--- src/rtl/tartaruga_pkg.sv ---
// Shared types and constants for the tartaruga core pipeline.
// Holds the issue-stage stall reasons and the per-slot completion record.
package tartaruga_pkg;

    localparam int unsigned MAX_EXE_STAGES = 4;
    localparam int unsigned EXE_NUM_STAGES = MAX_EXE_STAGES;
    localparam int unsigned EXE_REG_ADDR_W = 5;

    typedef enum logic [1:0] {
        NONE   = 2'd0,
        RAW    = 2'd1,
        WAW    = 2'd2,
        STRUCT = 2'd3
    } stall_cause_t;

    typedef struct packed {
        logic                      valid;
        logic                      we;
        logic [EXE_REG_ADDR_W-1:0] rd;
    } exe_slot_t;

endpackage

--- src/rtl/exe_issue_ctrl_if.sv ---
// Decode-to-issue handshake: decode (master) offers an op, the issue
// controller (slave) answers with a combinational grant and stall reason.
interface exe_issue_ctrl_if #(
    parameter int unsigned NUM_STAGES = 4,
    parameter int unsigned REG_ADDR_W = 5
);
    import tartaruga_pkg::*;

    localparam int unsigned LAT_W = $clog2(NUM_STAGES + 1);

    logic                  issue_valid_i;
    logic [LAT_W-1:0]      issue_latency_i;
    logic                  issue_rd_we_i;
    logic [REG_ADDR_W-1:0] issue_rd_i;
    logic                  issue_use_rs1_i;
    logic [REG_ADDR_W-1:0] issue_rs1_i;
    logic                  issue_use_rs2_i;
    logic [REG_ADDR_W-1:0] issue_rs2_i;
    logic                  issue_grant_o;
    stall_cause_t          stall_cause_o;

    modport master (
        output issue_valid_i, issue_latency_i, issue_rd_we_i, issue_rd_i,
               issue_use_rs1_i, issue_rs1_i, issue_use_rs2_i, issue_rs2_i,
        input  issue_grant_o, stall_cause_o
    );

    modport slave (
        input  issue_valid_i, issue_latency_i, issue_rd_we_i, issue_rd_i,
               issue_use_rs1_i, issue_rs1_i, issue_use_rs2_i, issue_rs2_i,
        output issue_grant_o, stall_cause_o
    );

endinterface

--- src/rtl/sat_counter.sv ---
// Saturating up-counter: adds one per cycle while inc_i is high, holds at all-ones.
module sat_counter #(
    parameter int unsigned WIDTH = 32
) (
    input  logic             clk_i,
    input  logic             rstn_i,
    input  logic             inc_i,
    output logic [WIDTH-1:0] count_o
);

    logic [WIDTH-1:0] count_q, count_d;

    always_comb begin
        count_d = count_q;
        if (inc_i && (count_q != '1)) begin
            count_d = count_q + 1'b1;
        end
    end

    always_ff @(posedge clk_i or negedge rstn_i) begin
        if (!rstn_i) begin
            count_q <= '0;
        end else begin
            count_q <= count_d;
        end
    end

    assign count_o = count_q;

endmodule

--- src/rtl/exe_issue_ctrl.sv ---
// Issue scheduler: tracks in-flight ops by completion slot and grants issue only when
// the writeback port is free, no source is pending and no out-of-order WAW would occur.
module exe_issue_ctrl
    import tartaruga_pkg::*;
#(
    parameter int unsigned  NUM_STAGES = EXE_NUM_STAGES,
    parameter int unsigned  REG_ADDR_W = EXE_REG_ADDR_W,
    parameter int unsigned  CNT_W      = 32,
    localparam int unsigned LAT_W      = $clog2(NUM_STAGES + 1)
) (
    input  logic                  clk_i,
    input  logic                  rstn_i,
    exe_issue_ctrl_if.slave       issue_if,
    input  logic                  flush_i,
    output logic                  wb_valid_o,
    output logic                  wb_rd_we_o,
    output logic [REG_ADDR_W-1:0] wb_rd_o,
    output logic [LAT_W-1:0]      occupancy_o,
    output logic [CNT_W-1:0]      raw_stall_cnt_o,
    output logic [CNT_W-1:0]      waw_stall_cnt_o,
    output logic [CNT_W-1:0]      struct_stall_cnt_o
);

    if (REG_ADDR_W != EXE_REG_ADDR_W) begin : g_bad_rd_width
        $error("exe_issue_ctrl: REG_ADDR_W must match EXE_REG_ADDR_W");
    end

    exe_slot_t [NUM_STAGES-1:0] slot_q, slot_d;
    logic [LAT_W-1:0]           occ_q, occ_d;

    int unsigned  lat;
    logic         lat_legal;
    logic         raw_hz, waw_hz, struct_hz;
    stall_cause_t cause;
    logic         grant;

    // Hazard detection; slot 0 still counts for RAW since there is no bypass.
    always_comb begin
        lat       = 32'(issue_if.issue_latency_i);
        lat_legal = (lat != 0) && (lat <= NUM_STAGES);
        raw_hz    = 1'b0;
        waw_hz    = 1'b0;
        struct_hz = 1'b0;
        for (int unsigned i = 0; i < NUM_STAGES; i++) begin
            if (slot_q[i].valid && slot_q[i].we && (slot_q[i].rd != '0)) begin
                if ((issue_if.issue_use_rs1_i && (issue_if.issue_rs1_i == slot_q[i].rd)) ||
                    (issue_if.issue_use_rs2_i && (issue_if.issue_rs2_i == slot_q[i].rd))) begin
                    raw_hz = 1'b1;
                end
                if (issue_if.issue_rd_we_i && (i >= lat) &&
                    (issue_if.issue_rd_i == slot_q[i].rd)) begin
                    waw_hz = 1'b1;
                end
            end
            // Slot L shifts into L-1 on the same edge the new op would land there.
            if ((i == lat) && slot_q[i].valid) begin
                struct_hz = 1'b1;
            end
        end

        cause = NONE;
        if (issue_if.issue_valid_i && !flush_i) begin
            if (!lat_legal) begin
                cause = STRUCT;
            end else if (raw_hz) begin
                cause = RAW;
            end else if (waw_hz) begin
                cause = WAW;
            end else if (struct_hz) begin
                cause = STRUCT;
            end
        end
        grant = issue_if.issue_valid_i && !flush_i && (cause == NONE);
    end

    always_comb begin
        slot_d[NUM_STAGES-1] = '0;
        for (int unsigned i = 0; i + 1 < NUM_STAGES; i++) begin
            slot_d[i] = slot_q[i+1];
        end
        if (grant) begin
            for (int unsigned i = 0; i < NUM_STAGES; i++) begin
                if (i + 1 == lat) begin
                    slot_d[i] = '{valid: 1'b1,
                                  we:    issue_if.issue_rd_we_i,
                                  rd:    issue_if.issue_rd_i};
                end
            end
        end
        occ_d = '0;
        for (int unsigned i = 0; i < NUM_STAGES; i++) begin
            occ_d = occ_d + LAT_W'(slot_d[i].valid);
        end
    end

    always_ff @(posedge clk_i or negedge rstn_i) begin
        if (!rstn_i) begin
            slot_q <= '0;
            occ_q  <= '0;
        end else begin
            slot_q <= slot_d;
            occ_q  <= occ_d;
        end
    end

    assign issue_if.issue_grant_o = grant;
    assign issue_if.stall_cause_o = cause;
    assign wb_valid_o             = slot_q[0].valid;
    assign wb_rd_we_o             = slot_q[0].we;
    assign wb_rd_o                = slot_q[0].rd;
    assign occupancy_o            = occ_q;

    sat_counter #(.WIDTH(CNT_W)) u_raw_cnt (
        .clk_i   (clk_i),
        .rstn_i  (rstn_i),
        .inc_i   (cause == RAW),
        .count_o (raw_stall_cnt_o)
    );

    sat_counter #(.WIDTH(CNT_W)) u_waw_cnt (
        .clk_i   (clk_i),
        .rstn_i  (rstn_i),
        .inc_i   (cause == WAW),
        .count_o (waw_stall_cnt_o)
    );

    sat_counter #(.WIDTH(CNT_W)) u_struct_cnt (
        .clk_i   (clk_i),
        .rstn_i  (rstn_i),
        .inc_i   (cause == STRUCT),
        .count_o (struct_stall_cnt_o)
    );

    illegal_latency_a: assert property (@(posedge clk_i) disable iff (!rstn_i)
        (issue_if.issue_valid_i && !flush_i) |-> lat_legal)
        else $error("exe_issue_ctrl: illegal issue latency %0d", issue_if.issue_latency_i);

endmodule

--- src/flat_wrapper.sv ---
// flat-port wrapper written by rule: the top's interface ports become plain ports
module exe_issue_ctrl_flat import tartaruga_pkg::*;
#(
    parameter int unsigned  NUM_STAGES = EXE_NUM_STAGES,
    parameter int unsigned  REG_ADDR_W = EXE_REG_ADDR_W,
    parameter int unsigned  CNT_W      = 32,
    localparam int unsigned LAT_W      = $clog2(NUM_STAGES + 1)
)
  (clk_i, rstn_i, flush_i, wb_valid_o, wb_rd_we_o, wb_rd_o, occupancy_o, raw_stall_cnt_o, waw_stall_cnt_o, struct_stall_cnt_o, issue_if_issue_valid_i, issue_if_issue_latency_i, issue_if_issue_rd_we_i, issue_if_issue_rd_i, issue_if_issue_use_rs1_i, issue_if_issue_rs1_i, issue_if_issue_use_rs2_i, issue_if_issue_rs2_i, issue_if_issue_grant_o, issue_if_stall_cause_o);
  exe_issue_ctrl_if #(.NUM_STAGES(NUM_STAGES), .REG_ADDR_W(REG_ADDR_W)) issue_if_i ();
  input  logic clk_i;
  input  logic rstn_i;
  input  logic flush_i;
  output logic wb_valid_o;
  output logic wb_rd_we_o;
  output logic [REG_ADDR_W-1:0] wb_rd_o;
  output logic [LAT_W-1:0] occupancy_o;
  output logic [CNT_W-1:0] raw_stall_cnt_o;
  output logic [CNT_W-1:0] waw_stall_cnt_o;
  output logic [CNT_W-1:0] struct_stall_cnt_o;
  input wire logic [$bits(issue_if_i.issue_valid_i)-1:0] issue_if_issue_valid_i;
  input wire logic [$bits(issue_if_i.issue_latency_i)-1:0] issue_if_issue_latency_i;
  input wire logic [$bits(issue_if_i.issue_rd_we_i)-1:0] issue_if_issue_rd_we_i;
  input wire logic [$bits(issue_if_i.issue_rd_i)-1:0] issue_if_issue_rd_i;
  input wire logic [$bits(issue_if_i.issue_use_rs1_i)-1:0] issue_if_issue_use_rs1_i;
  input wire logic [$bits(issue_if_i.issue_rs1_i)-1:0] issue_if_issue_rs1_i;
  input wire logic [$bits(issue_if_i.issue_use_rs2_i)-1:0] issue_if_issue_use_rs2_i;
  input wire logic [$bits(issue_if_i.issue_rs2_i)-1:0] issue_if_issue_rs2_i;
  output wire logic [$bits(issue_if_i.issue_grant_o)-1:0] issue_if_issue_grant_o;
  output wire logic [$bits(issue_if_i.stall_cause_o)-1:0] issue_if_stall_cause_o;
  assign issue_if_i.issue_valid_i = issue_if_issue_valid_i;
  assign issue_if_i.issue_latency_i = issue_if_issue_latency_i;
  assign issue_if_i.issue_rd_we_i = issue_if_issue_rd_we_i;
  assign issue_if_i.issue_rd_i = issue_if_issue_rd_i;
  assign issue_if_i.issue_use_rs1_i = issue_if_issue_use_rs1_i;
  assign issue_if_i.issue_rs1_i = issue_if_issue_rs1_i;
  assign issue_if_i.issue_use_rs2_i = issue_if_issue_use_rs2_i;
  assign issue_if_i.issue_rs2_i = issue_if_issue_rs2_i;
  assign issue_if_issue_grant_o = issue_if_i.issue_grant_o;
  assign issue_if_stall_cause_o = issue_if_i.stall_cause_o;
  exe_issue_ctrl #(.NUM_STAGES(NUM_STAGES), .REG_ADDR_W(REG_ADDR_W), .CNT_W(CNT_W)) u_core (.clk_i(clk_i), .rstn_i(rstn_i), .issue_if(issue_if_i), .flush_i(flush_i), .wb_valid_o(wb_valid_o), .wb_rd_we_o(wb_rd_we_o), .wb_rd_o(wb_rd_o), .occupancy_o(occupancy_o), .raw_stall_cnt_o(raw_stall_cnt_o), .waw_stall_cnt_o(waw_stall_cnt_o), .struct_stall_cnt_o(struct_stall_cnt_o));
endmodule
--- config.mk ---
export PLATFORM = asap7
export DESIGN_NAME = exe_issue_ctrl_flat
export DESIGN_NICKNAME = d
export VERILOG_FILES = /design/src/rtl/tartaruga_pkg.sv /design/src/rtl/exe_issue_ctrl_if.sv /design/src/rtl/sat_counter.sv /design/src/rtl/exe_issue_ctrl.sv /design/src/flat_wrapper.sv
export SDC_FILE = /design/constraint.sdc
export NUM_CORES = 1
export LEC_CHECK = 0
export BUFFER_PORTS_ARGS = -buffer_cell BUFx3_ASAP7_75t_R
export CAP_MARGIN = 20
export CORE_MARGIN = 1
export CORE_UTILIZATION = 40
export CORNER = WC
export CTS_BUF_LIST = BUFx8_ASAP7_75t_R
export CTS_CLUSTER_DIAMETER = 25
export DETAILED_ROUTE_END_ITERATION = 10
export PLACE_DENSITY = 0.68
export SLEW_MARGIN = 20
export SYNTH_ARGS = -nofsm -noshare
export SYNTH_HDL_FRONTEND = slang
export SYNTH_SLANG_ARGS = --single-unit
--- constraint.sdc ---
# times in ps, capacitances in fF
create_clock -name clk_i -period 1230 [get_ports clk_i]
set_clock_uncertainty 10 [all_clocks]
set_input_delay 61.5 -clock clk_i [delete_from_list [all_inputs] [get_ports clk_i]]
set_output_delay 61.5 -clock clk_i [all_outputs]
set_load 5 [all_outputs]
After elaboration in Yosys (flattened, before gate mapping)
Cells that the tools add are included.
{ "word_totals": {"word_cells": 125, "regBits": 127} }
{ "classes": {"magnitude_cmp": 5, "mux": 30, "add_sub_neg": 6, "eq_ne": 22, "reduce_logical": 46} }
{ "op_table": {"columns": ["cell", "n"], "rows": [
  ["32-bit by 1-bit adder with 32-bit output (second input constant)", 3],
  ["32-bit != test (second input constant)", 3],
  ["5-bit equality test", 12],
  ["1-bit logical AND", 34],
  ["28-bit 2-to-1 mux", 1],
  ["7-bit 2-to-1 mux", 4],
  ["1-bit 2-to-1 mux", 20],
  ["5-bit nonzero test", 4],
  ["2-bit 2-to-1 mux", 5],
  ["3-bit by 1-bit adder with 3-bit output", 2],
  ["2-bit by 3-bit equality test with 1-bit output (first input constant)", 2],
  ["1-bit by 3-bit greater-or-equal comparator with 1-bit output (first input constant)", 2],
  ["2-bit by 3-bit greater-or-equal comparator with 1-bit output (first input constant)", 2],
  ["2-bit equality test (second input constant)", 2],
  ["1-bit logical OR", 4],
  ["1-bit by 3-bit equality test with 1-bit output (first input constant)", 1],
  ["3-bit equality test (first input constant)", 1],
  ["3-bit less-or-equal comparator (second input constant)", 1],
  ["3-bit logical NOT", 1],
  ["3-bit nonzero test", 1],
  ["1-bit by 1-bit adder with 2-bit output", 1],
  ["2-bit by 1-bit equality test with 1-bit output (second input constant)", 1],
  ["2-bit logical NOT", 1],
  ["1-bit logical NOT", 1]
]} }

Logic depth before layout (Yosys ltp)
Gate-level depths: netlist of run 1.
{ "depth": {"word_depth": 21, "ltp_mapped": 12} }

By module
Synthesis of run 1 repeated with hierarchy kept, for this count alone.
{ "hier_totals": {"cells_unflattened": 797, "area_unflattened_um2": 115.721} }
{ "modules_own_cells": {"columns": ["module", "area_each_um2", "seq_area_each_um2", "cells_per_inst", "n_inst"], "rows": [
  ["sat_counter", 25.865, 12.131, 177, 3],
  ["exe_issue_ctrl", 38.127, 11.751, 266, 1]
]} }

Worst setup path after synthesis of run 1
Ideal clock, no wire load.
{ "synth_timing": {"kind": "register to register", "start": "register u_core.slot_q[8] in the netlist's numbering", "end": "register u_core.occ_q[2], in the netlist u_core.occupancy_o[2]", "t_arrival_ps": 765.4, "required_ps": 1185.8, "setup_slack_ps": 420.4, "path_buffers": 1, "path_stages_with_launch": 12, "setup_ps": 34.2, "cell_sequence": "DFFASRHQNx1 AND5x1 OR3x1 NOR3x1 OR5x1 OR4x1 OR4x1 BUFx3 NAND2x1 FAx1 AOI221x1 AND2x2"} }
{ "synth_rtl": {"columns": ["element", "line_no", "rtl"], "rows": [
  ["start, declared", "exe_issue_ctrl.sv:28", "exe_slot_t [NUM_STAGES-1:0] slot_q, slot_d;"],
  ["start signal, assigned", "exe_issue_ctrl.sv:101", "slot_q <= slot_d;"],
  ["end signal, assigned", "exe_issue_ctrl.sv:99", "occ_q <= '0;"],
  ["end signal, assigned", "exe_issue_ctrl.sv:102", "occ_q <= occ_d;"],
  ["end, declared", "exe_issue_ctrl.sv:29", "logic [LAT_W-1:0] occ_q, occ_d;"]
]} }

==> impl_metrics.yaml, run 1 <==
status:
  status: "complete, but fails checks"
  failed_checks: "negative hold slack"
sta:
  worst_pin_slew_ps: 211
  finalCriticalPeriod_ps: 913
  finalSetupViolations: 0
  final_max_slew_viol_count: 0
  grt_setup_unrepaired: "false"
  setup_slack_ps: 317
  fin_crit_sh_pct: 74.3
  tns_ps: 0
  hold_viol: 2
  fmax_ghz: 1.09
  fin_hold_ws_ps: -1.59
  max-slew-margin-rel_pct: 34.0
layout:
  drive_gt1_share_pct: 36.9
  nets: 988
  antenna_cells: 0
  design_area_um2: 131
  syn2layout_area_growth_pct: 22.3
  final_cells: 1095
  fill_cells: 1347
global_routing:
  overflow: 0
  grt_pass1_vias: 6694
  grt_first_pass_wirelength_mm: 3.43
  grtUsageTotal_pct: 7.82
  grt_max_degree: 69
worst_setup_path:
  worstSetupPathType: "reg -> reg"
  cp_max_fo: 13
  cp-end-kind: "flop"
  required_ps: 1282
  r2r_start: "u_core.slot_q[23]"
  crit_path_start: "u_core.slot_q[23]"
  critPathLaunchType: "flop"
  arrival_ps: 965
clock_tree:
  cts_buffers: 17
  clock-root-buffer: "BUFx8"
  cts.sinks: 127
  cts_tree: "built"
  cts.clk_slew.worst_paths_ps: 30
  clock_latency_ps: 95
  cts_resized: 0
  cts.path.max_buffers: 2
  cts_setup_buffers: 0
  htree_num_levels: 4
job:
  drv_cap: 0
routing:
  antenna_left: 0
  drt_first_pass_iters: 4
  wl_per_cell_um: 2.01
  wl_m4_um: 172
  wl_m2_um: 864
  via_count: 7268
  routed_wl_mm: 2.20
  via_per_inst: 6.64
  route.m3.wl_mm: 1.08
  initialDrtViolationCount: 144
  drc: 0
logic_synthesis:
  synth_top_cell_area_share_pct: 44.9
  ys_top_cells_by_count: "DFFASRHQNx1 (127), INVx1 (115), XNOR2x2 (70), OR3x1 (59)"
  synth_compound_area_share_pct: 6.83
  yosys.cell_count.top_type: "DFFASRHQNx1"
  yosys_warnings: 1
  avgSynthCellArea_um2: 0.152
  syn_inst: 706
  synth-simple-area-share_pct: 22.0
  synthDistinctLibCells: 39
  synth_adder_area_share_pct: 0.190
  synth-xor-area-share_pct: 19.2
  synth_area_leader_cell: "DFFASRHQNx1"
  netlist_area_um2: 107
  synth_comb_area_leader: "simple AND/OR/NAND/NOR gates"
  netlist_top_cells_area: "DFFASRHQNx1 (45%), XNOR2x2 (10%), XOR2x2 (6.4%)"
  ys_ff_latch: 127
  seq_area_frac_synth_pct: 44.9
  synthArstFlopShare_pct: 100
  ys.flop_type: "DFFASRHQNx1"
pwr:
  p_per_area_nw_per_um2: 1540
  vdd_ir_drop_max_mv: 0.635
  cellLeakagePower_uw: 1.48
floorplanning:
  num_io_pins: 134
  die_width_um: 18.4
  core_area_um2: 264
  rows: 60
  die_area_um2: 338
  start_util_pct: 40.6
  die_h_um: 18.4
placement:
  placed_area_um2: 126
  place_ws_ps: 321
  gp_congestion: 0.563
  numPortBuffers: 133
  dp_cells: 1059
  dp_hpwl_mm: 1.67
min_path:
  hp-class: "in -> async"
==> layout by cell type, fill, tap and decap left out, drive strengths merged, types with 30 or more instances in the layout <==
| cell | netlist | final |
|---|---|---|
| XNOR2 | 84 | 84 |
| AND2 | 30 | 30 |
| BUF | 27 | 156 |
| XOR2 | 43 | 43 |
| DFFASRHQN | 127 | 127 |
| OR4 | 43 | 43 |
| INV | 115 | 127 |
| TIEHI | 1 | 127 |
| NAND2 | 30 | 30 |
| OR3 | 59 | 59 |
==> report_power, final <==
part | total [uW] | internal, uW | switching, uW
logic | 39.6 | 17.1 | 21.4
clock network | 89.8 | 44.8 | 44.9
registers | 72.8 | 67.7 | 4.81
total | 202 | 130 | 71.1
==> final timing paths <==
path,slack [ps],endpoint,depth (start not counted)
max in group asynchronous,987,u_core.u_raw_cnt.count_o[29],3
min reg2reg,77,u_core.u_raw_cnt.count_o[31],1
min,-2,u_core.u_waw_cnt.count_o[10],2
min in group clk_i,5,u_core.slot_q[22],2
max reg2reg,317,u_core.occupancy_o[2],10
max,317,u_core.occupancy_o[2],10
==> per-stage QoR <==
step / utilization [%] / total power (uW) / hold WS, ps
finish: 49.6 / 202 / -1.59
global route: 49.6 / 208 / 0.248
CTS: 49.5 / 203 / 0.225
detailed placement: 47.6 / 114 / 76.6
global placement: 47.6 / 113 / 75.4
floorplan: - / 101 / 23.3
==> layer usage <==
| layer | vias to the layer above | GRT usage [%] | share of wire (%) |
|---|---|---|---|
| M1 | 2685 | - | - |
| M2 | 4082 | 18.2 | 39 |
| M3 | 402 | 15.4 | 49 |
| M4 | 97 | 2.15 | 7.8 |
| M5 | 2 | 2.80 | 3.8 |
| M6 | 0 | 0 | 0 |
| M7 | - | 0 | 0 |
==> critical path: stages (launching register included) <==
cell	delay (ps)
DFFASRHQNx1	124
AND4x1	63
AOI211x1	44
AND3x1	44
OR5x1	82
OR4x1	77
OR4x1	123
NAND2x1	75
FAx1	141
AOI221x1	52
AND2x2	43
==> state kept, by name, summed over array words and instances (netlist names) <==
| name | flops |
|---|---|
| u_core.wb_rd_o | 5 |
| u_core.wb_rd_we_o | 1 |
| u_core.u_raw_cnt.count_o | 32 |
| u_core.occupancy_o | 3 |
| u_core.slot_q | 21 |
| u_core.wb_valid_o | 1 |
| u_core.u_waw_cnt.count_o | 32 |
| u_core.u_struct_cnt.count_o | 32 |
==> layout make-up <==
| class | instances | area, um^2 | area share (%) |
|---|---|---|---|
| timing repair buffer | 138 | 12.1 | 9.25 |
| clock inverter | 14 | 1.94 | 1.48 |
| tie | 127 | 5.55 | 4.24 |
| tap | 120 | 3.50 | 2.67 |
| inverter | 115 | 5.03 | 3.84 |
| clock buffer | 18 | 3.15 | 2.40 |
| multi-input combinational | 436 | 51.7 | 39.4 |
| sequential | 127 | 48.1 | 36.7 |
==> what timing repair did <==
action | in CTS | in global routing
setup endpoints to repair | 0 | 0
hold buffers | 1 | 1
endpoints found under the hold margin | 59 | 1
==> cell families after synthesis <==
| kind of cell | Yosys count |
|---|---|
| buffers and inverters | 142 |
| other | 1 |
| and+or+nand+nor | 246 |
| xor gates and xnor gates | 127 |
| AOI/OAI and AO/OA | 62 |
| adders and majority gates | 1 |
| DFF | 127 |
(Power assumes the default switching activity.)
==> inputs of run 2 (changes only) <==
clock period = 950 ps   (was 1230 ps; I/O delays follow)
==> run 2 against run 1 <==
  * The flow now finishes without violations
  * Final cell count grew 0.64%
  * Largest power group unchanged
  * Register-to-register slack lost 180 ps
  * Hold slack gained 9.3 ps
  * Combinational power grew 30%
  * Core utilization shrank 0.12 points
==> impl_metrics.yaml, run 2 (synthesis results as in run 1) <==
sta:
  fmax_ghz: 1.22
  worst_pin_slew_ps: 253
  finalSetupViolations: 0
  grt_setup_unrepaired: "false"
  hold_viol: 0
  setup_slack_ps: 133
  final_max_slew_viol_count: 0
  max-slew-margin-rel_pct: 20.9
  tns_ps: 0
  finalCriticalPeriod_ps: 817
  fin_crit_sh_pct: 86.0
status:
  status: "completed"
layout:
  antenna_cells: 0
  drive_gt1_share_pct: 37.4
  fin_util_pct: 49.5
  nets: 996
  syn2layout_area_growth_pct: 22.0
  layout_common_cells: "BUFx3 (132), DFFASRHQNx1 (127), TIEHIx1 (127)"
  fill_cells: 1365
  layout_commonest_cell: "BUFx3"
  design_area_um2: 131
  multi_input_area_um2: 51.7
  seq_area_um2: 48.1
worst_setup_path:
  r2r_start: "u_core.slot_q[23]"
  reg2reg_depth: 10
  timing.rr.end: "u_core.occupancy_o[2]"
  cp_common_cell: "OR4x1"
  worstPathCellList: "AND4x1 -> AOI211x1 -> AND3x1 -> OR5x1 -> OR4x1 -> OR4x1 -> NAND2x1 -> FAx1 -> AOI221x1 -> AND2x2"
  required_ps: 997
  crit_end: "u_core.occupancy_o[2]"
  cp_max_fo: 6
  timing.reg2reg.setup_slack_ps: 133
  arrival_ps: 864
  worstSetupPathType: "reg -> reg"
  cp-end-kind: "flop"
  critPathMaxStageDelay_ps: 135
  critPathLaunchType: "flop"
  crit_path_start: "u_core.slot_q[23]"
  cp_slowest_cell: "FAx1"
global_routing:
  grtUsageTotal_pct: 7.76
  overflow: 0
  grt_first_pass_wirelength_mm: 3.42
  grt_max_degree: 68
  grt_pass1_vias: 6760
job:
  drv_cap: 0
pwr:
  combPwrFrac_pct: 20.3
  p_clk_share_pct: 42.4
  p_per_area_nw_per_um2: 1930
  vdd_ir_drop_max_mv: 0.952
  p_seq_share_pct: 37.3
  p_switching_uw: 85.9
  cellLeakagePower_uw: 1.48
  intPower_uw: 165
  swShare_pct: 34.0
  finalPower_uw: 253
routing:
  via_per_inst: 6.58
  routed_wl_mm: 2.18
  wl_per_cell_um: 1.97
  antenna_left: 0
  drt_first_pass_iters: 4
  drc: 0
  via_count: 7256
  initialDrtViolationCount: 113
floorplanning:
  start_util_pct: 40.6
  num_io_pins: 134
  die_area_um2: 338
  core_area_um2: 264
  die_h_um: 18.4
  die_width_um: 18.4
  rows: 60
clock_tree:
  clock_latency_ps: 90
  cts_tree: "built"
  cts.path.max_buffers: 2
  clock-root-buffer: "BUFx8"
  cts.sinks: 127
  holdBufCountCts: 10
  cts_resized: 0
  cts.clk_slew.worst_paths_ps: 23
  cts_buffers: 17
  cts_setup_buffers: 0
  htree_num_levels: 4
placement:
  gp_congestion: 0.550
  place_ws_ps: 137
  numPortBuffers: 133
  placed_area_um2: 126
  dp_hpwl_mm: 1.65
min_path:
  hp-class: "in -> reg"
run 2: changes by cell type in the layout (fill, tap and decap cells not counted), moves of 2 or more:
| cell | previous run | this run |
|---|---|---|
| BUFx2 | 2 | 12 |
| INVx6 | 5 | 1 |
| INVx3 | 2 | 5 |
| CKINVDCx5p33 | 2 | 0 |
| INVx5 | 1 | 3 |
| INVx8 | 2 | 0 |
run 2: how the worst min path moves through the flow:
| stage | from | endpoint | slack (ps) | depth (start not counted) |
|---|---|---|---|---|
| 6_report | issue_if_issue_latency_i[2] | u_core.slot_q[27] | 8 | 2 |
| 5_1_grt | issue_if_issue_latency_i[2] | u_core.slot_q[27] | 6 | 2 |
| 4_1_cts | issue_if_issue_latency_i[2] | u_core.slot_q[27] | 4 | 2 |
| 3_5_place_dp | u_core.u_struct_cnt.count_o[31] | u_core.u_struct_cnt.count_o[31] | 77 | 1 |
| 3_3_place_gp | u_core.u_struct_cnt.count_o[31] | u_core.u_struct_cnt.count_o[31] | 77 | 1 |
| 2_1_floorplan | rstn_i | u_core.occupancy_o[0] | 9 | 0 |
run 2: final cells by class:
cell class,count,share of cell area [%]
well taps,120,2.67
multi-input cells,436,39.5
flip-flops and latches,127,36.8
inverters,115,3.84
clock inverters,13,0.847
clock buffers,18,2.41
tie cells,127,4.25
repair buffers,146,9.67
run 2: power groups by stage:
stage,Sequential [uW],Clock [uW],Combinational (uW)
after global placement,95.9,0,50.6
after global routing,94.6,113,53.3
after floorplan,94.9,0,35.9
after CTS,94.1,109,51.4
final,94.2,107,51.3
after detailed placement,96.0,0,50.8
run 2: per-layer routing:
layer  up-vias  track usage [%]  wire, um
M4          85             1.93       164
M1        2699                -         -
M6           0                0         0
M5           0             2.57        78
M3         377             14.9      1050
M2        4095             18.9       879
M7           -                0         0
run 2: stage by stage:
step | hold slack [ps] | std cells
finish | 7.70 | 1102
global route | 5.61 | 1102
CTS | 4.14 | 1102
detailed placement | 77.3 | 1061
global placement | 76.8 | 1061
floorplan | 9.25 | 832
run 2: worst max-delay path, delay by kind of cell, from the launching register on:
family	cells	cell delay (ps)
and+or+nand+nor	7	421
adders and majority gates	1	135
DFF	1	122
AOI/OAI and AO/OA	2	97
==> inputs of run 3 (changes only) <==
SYNTH_HIERARCHICAL = 1   (was default)
SYNTH_MINIMUM_KEEP_SIZE = 0   (was default)
==> run 3 against run 2 <==
  * Critical path type unchanged
  * Global-route usage increased by 0.85 points
  * Sequential power is 4.2% higher
  * Wire length rose by 18%
  * Combinational power up 2%
  * First-iteration DRC count rose by 50%
  * Largest power group unchanged
  * Die area rose by 7.0%
==> impl_metrics.yaml, run 3 <==
worst_setup_path:
  cp_top_family: "simple AND/OR/NAND/NOR gates"
  r2r_start: "u_core/slot_q[14]"
  cp_max_fo: 10
  worstPathCellList: "AND5x1 -> OR5x1 -> OA33x2 -> OA211x2 -> NAND2x1 -> AND5x1 -> INVx1 -> OR3x1 -> OR4x1 -> OR4x1 -> AOI21x1"
  cp-end-kind: "flop"
  path_buf_inv: 1
  worstSetupPathType: "reg -> reg"
  reg2reg_depth: 11
  timing.reg2reg.setup_slack_ps: 111
  critPathLaunchType: "flop"
  cp.depth: 11
  arrival_ps: 887
  timing.rr.end: "u_core/u_waw_cnt/count_o[26]"
  required_ps: 999
  critPathMaxStageDelay_ps: 124
  cp_slowest_cell: "DFFASRHQNx1"
placement:
  dp_hpwl_mm: 1.93
  numPortBuffers: 133
  gp_congestion: 0.554
routing:
  via_count: 8423
  initialDrtViolationCount: 170
  drt_first_pass_iters: 4
  routed_wl_mm: 2.57
  wl_per_cell_um: 2.16
  via_per_inst: 7.09
  antenna_left: 0
  drc: 0
clock_tree:
  holdBufCountCts: 10
  cts.path.max_buffers: 2
  cts.clk_slew.worst_paths_ps: 25
  cts_resized: 0
  clock_latency_ps: 92
  cts_buffers: 17
  cts_setup_buffers: 0
  htree_num_levels: 4
  cts_tree: "built"
  cts.sinks: 127
  clock-root-buffer: "BUFx8"
min_path:
  hp-class: "in -> async"
logic_synthesis:
  synth_comb_area_leader: "simple AND/OR/NAND/NOR gates"
  synthArstFlopShare_pct: 100
  ys_top_cells_by_count: "INVx1 (130), DFFASRHQNx1 (127), OR4x1 (61), OR3x1 (55), XNOR2x2 (51)"
  synth_area_leader_cell: "DFFASRHQNx1"
  ys.flop_type: "DFFASRHQNx1"
  syn_inst: 797
  synthDistinctLibCells: 43
  yosys.cell_count.top_type: "INVx1"
  netlist_area_um2: 116
  yosys_warnings: 36
  synth-simple-area-share_pct: 25.9
  netlist_top_cells_area: "DFFASRHQNx1 (42%), XNOR2x2 (7.1%), XOR2x2 (5.5%)"
  synth_adder_area_share_pct: 0.176
  synth_compound_area_share_pct: 10.0
  seq_area_frac_synth_pct: 41.6
  synth_top_cell_area_share_pct: 41.6
  synth-xor-area-share_pct: 14.4
  avgSynthCellArea_um2: 0.145
  ys_ff_latch: 127
floorplanning:
  num_io_pins: 134
  core_area_um2: 284
  die_area_um2: 361
  rows: 62
  die_h_um: 19.0
  start_util_pct: 40.8
  die_width_um: 19.0
status:
  status: "completed"
layout:
  drive_gt1_share_pct: 35.4
  fill_cells: 1493
  layout_commonest_cell: "BUFx3"
  layout_common_cells: "BUFx3 (132), INVx1 (130), DFFASRHQNx1 (127), TIEHIx1 (127), OR4x1 (61)"
  syn2layout_area_growth_pct: 20.7
  nets: 1077
  antenna_cells: 0
sta:
  grt_setup_unrepaired: "false"
  tns_ps: 0
  finalCriticalPeriod_ps: 839
  worst_pin_slew_ps: 160
  hold_viol: 0
  fin_crit_sh_pct: 88.3
  fmax_ghz: 1.19
  finalSetupViolations: 0
  max-slew-margin-rel_pct: 50.1
  final_max_slew_viol_count: 0
pwr:
  p_per_area_nw_per_um2: 1880
  vdd_ir_drop_max_mv: 0.905
  cellLeakagePower_uw: 1.60
  finalPower_uw: 263
global_routing:
  grt_first_pass_wirelength_mm: 4.03
  grt_max_degree: 75
  grtUsageTotal_pct: 8.61
  overflow: 0
  grt_pass1_vias: 7832
job:
  drv_cap: 0
## run 3: cell types whose count changed after synthesis, sizes merged, moves of 6 or more
| cell | before | now |
|---|---|---|
| NOR2 | 19 | 39 |
| NAND2 | 30 | 9 |
| AND2 | 30 | 18 |
| BUF | 27 | 36 |
| INV | 115 | 131 |
| AO21 | 3 | 14 |
| OAI21 | 15 | 6 |
| AOI21 | 1 | 27 |
| AND5 | 1 | 12 |
| AND3 | 7 | 13 |
| XNOR2 | 84 | 63 |
| OR4 | 43 | 76 |
| OR5 | 20 | 33 |
## run 3: layout make-up
cell class | instances | area, um^2 | area share, %
tap | 124 | 3.62 | 2.59
clock inverter | 14 | 1.74 | 1.24
sequential | 127 | 48.1 | 34.5
clock buffer | 18 | 3.15 | 2.25
multi-input combinational | 499 | 58.5 | 41.9
tie | 127 | 5.55 | 3.98
inverter | 131 | 5.74 | 4.11
timing repair buffer | 148 | 13.3 | 9.52
## run 3: worst reg2reg max path: cells and delay by family (launching register included)
| kind | cells | stage delay [ps] |
|---|---|---|
| DFF | 1 | 124 |
| and+or+nand+nor | 7 | 481 |
| AOI/OAI and AO/OA | 3 | 157 |
| buffers and inverters | 1 | 35 |
## run 3: through the flow
stage / utilization [%] / cells / instance area [um^2] / worst slack (ps) / hold WS, ps
after global routing: 49.2 / 1188 / 140 / 91.0 / 8.04
after floorplan: - / 920 / 121 / 150 / 9.25
final: 49.2 / 1188 / 140 / 111 / 6.95
after detailed placement: 47.0 / 1144 / 133 / 117 / 66.4
after global placement: 47.0 / 1144 / 133 / 126 / 66.2
after CTS: 49.0 / 1186 / 139 / 114 / 4.66
## run 3: cells by family after synthesis
group | Yosys count
flops | 127
fa+ha+maj | 1
compound gates | 103
simple gates | 292
xor+xnor | 103
other cells | 4
buf+inv | 167
## run 3: metal layers
layer | global-route usage, % | up-vias | wire, um | share of wire [%]
M7 | 0 | - | 0 | 0
M6 | 0 | 0 | 0 | 0
M5 | 2.23 | 0 | 81 | 3.2
M4 | 2.71 | 84 | 218 | 8.5
M3 | 17.3 | 472 | 1270 | 50
M2 | 20.0 | 4755 | 995 | 39
M1 | - | 3112 | - | -
## run 3: worst max path at each step
stage | endpoint | start | slack, ps
2_1_floorplan | u_core/u_waw_cnt/count_o[26] | u_core/slot_q[18] | 150
3_3_place_gp | u_core/u_waw_cnt/count_o[26] | u_core/slot_q[14] | 126
3_5_place_dp | u_core/u_waw_cnt/count_o[26] | u_core/slot_q[14] | 117
4_1_cts | u_core/u_waw_cnt/count_o[26] | u_core/slot_q[14] | 114
5_1_grt | u_core/u_waw_cnt/count_o[26] | u_core/slot_q[18] | 91
6_report | u_core/u_waw_cnt/count_o[26] | u_core/slot_q[14] | 111
## run 3: where the power goes
group          internal (uW)  switching [uW]  leakage (uW)  total, uW
sequential              91.4            6.54         0.285       98.2
clock                   56.6            55.3        0.0812        112
combinational           23.0            28.3          1.23       52.5
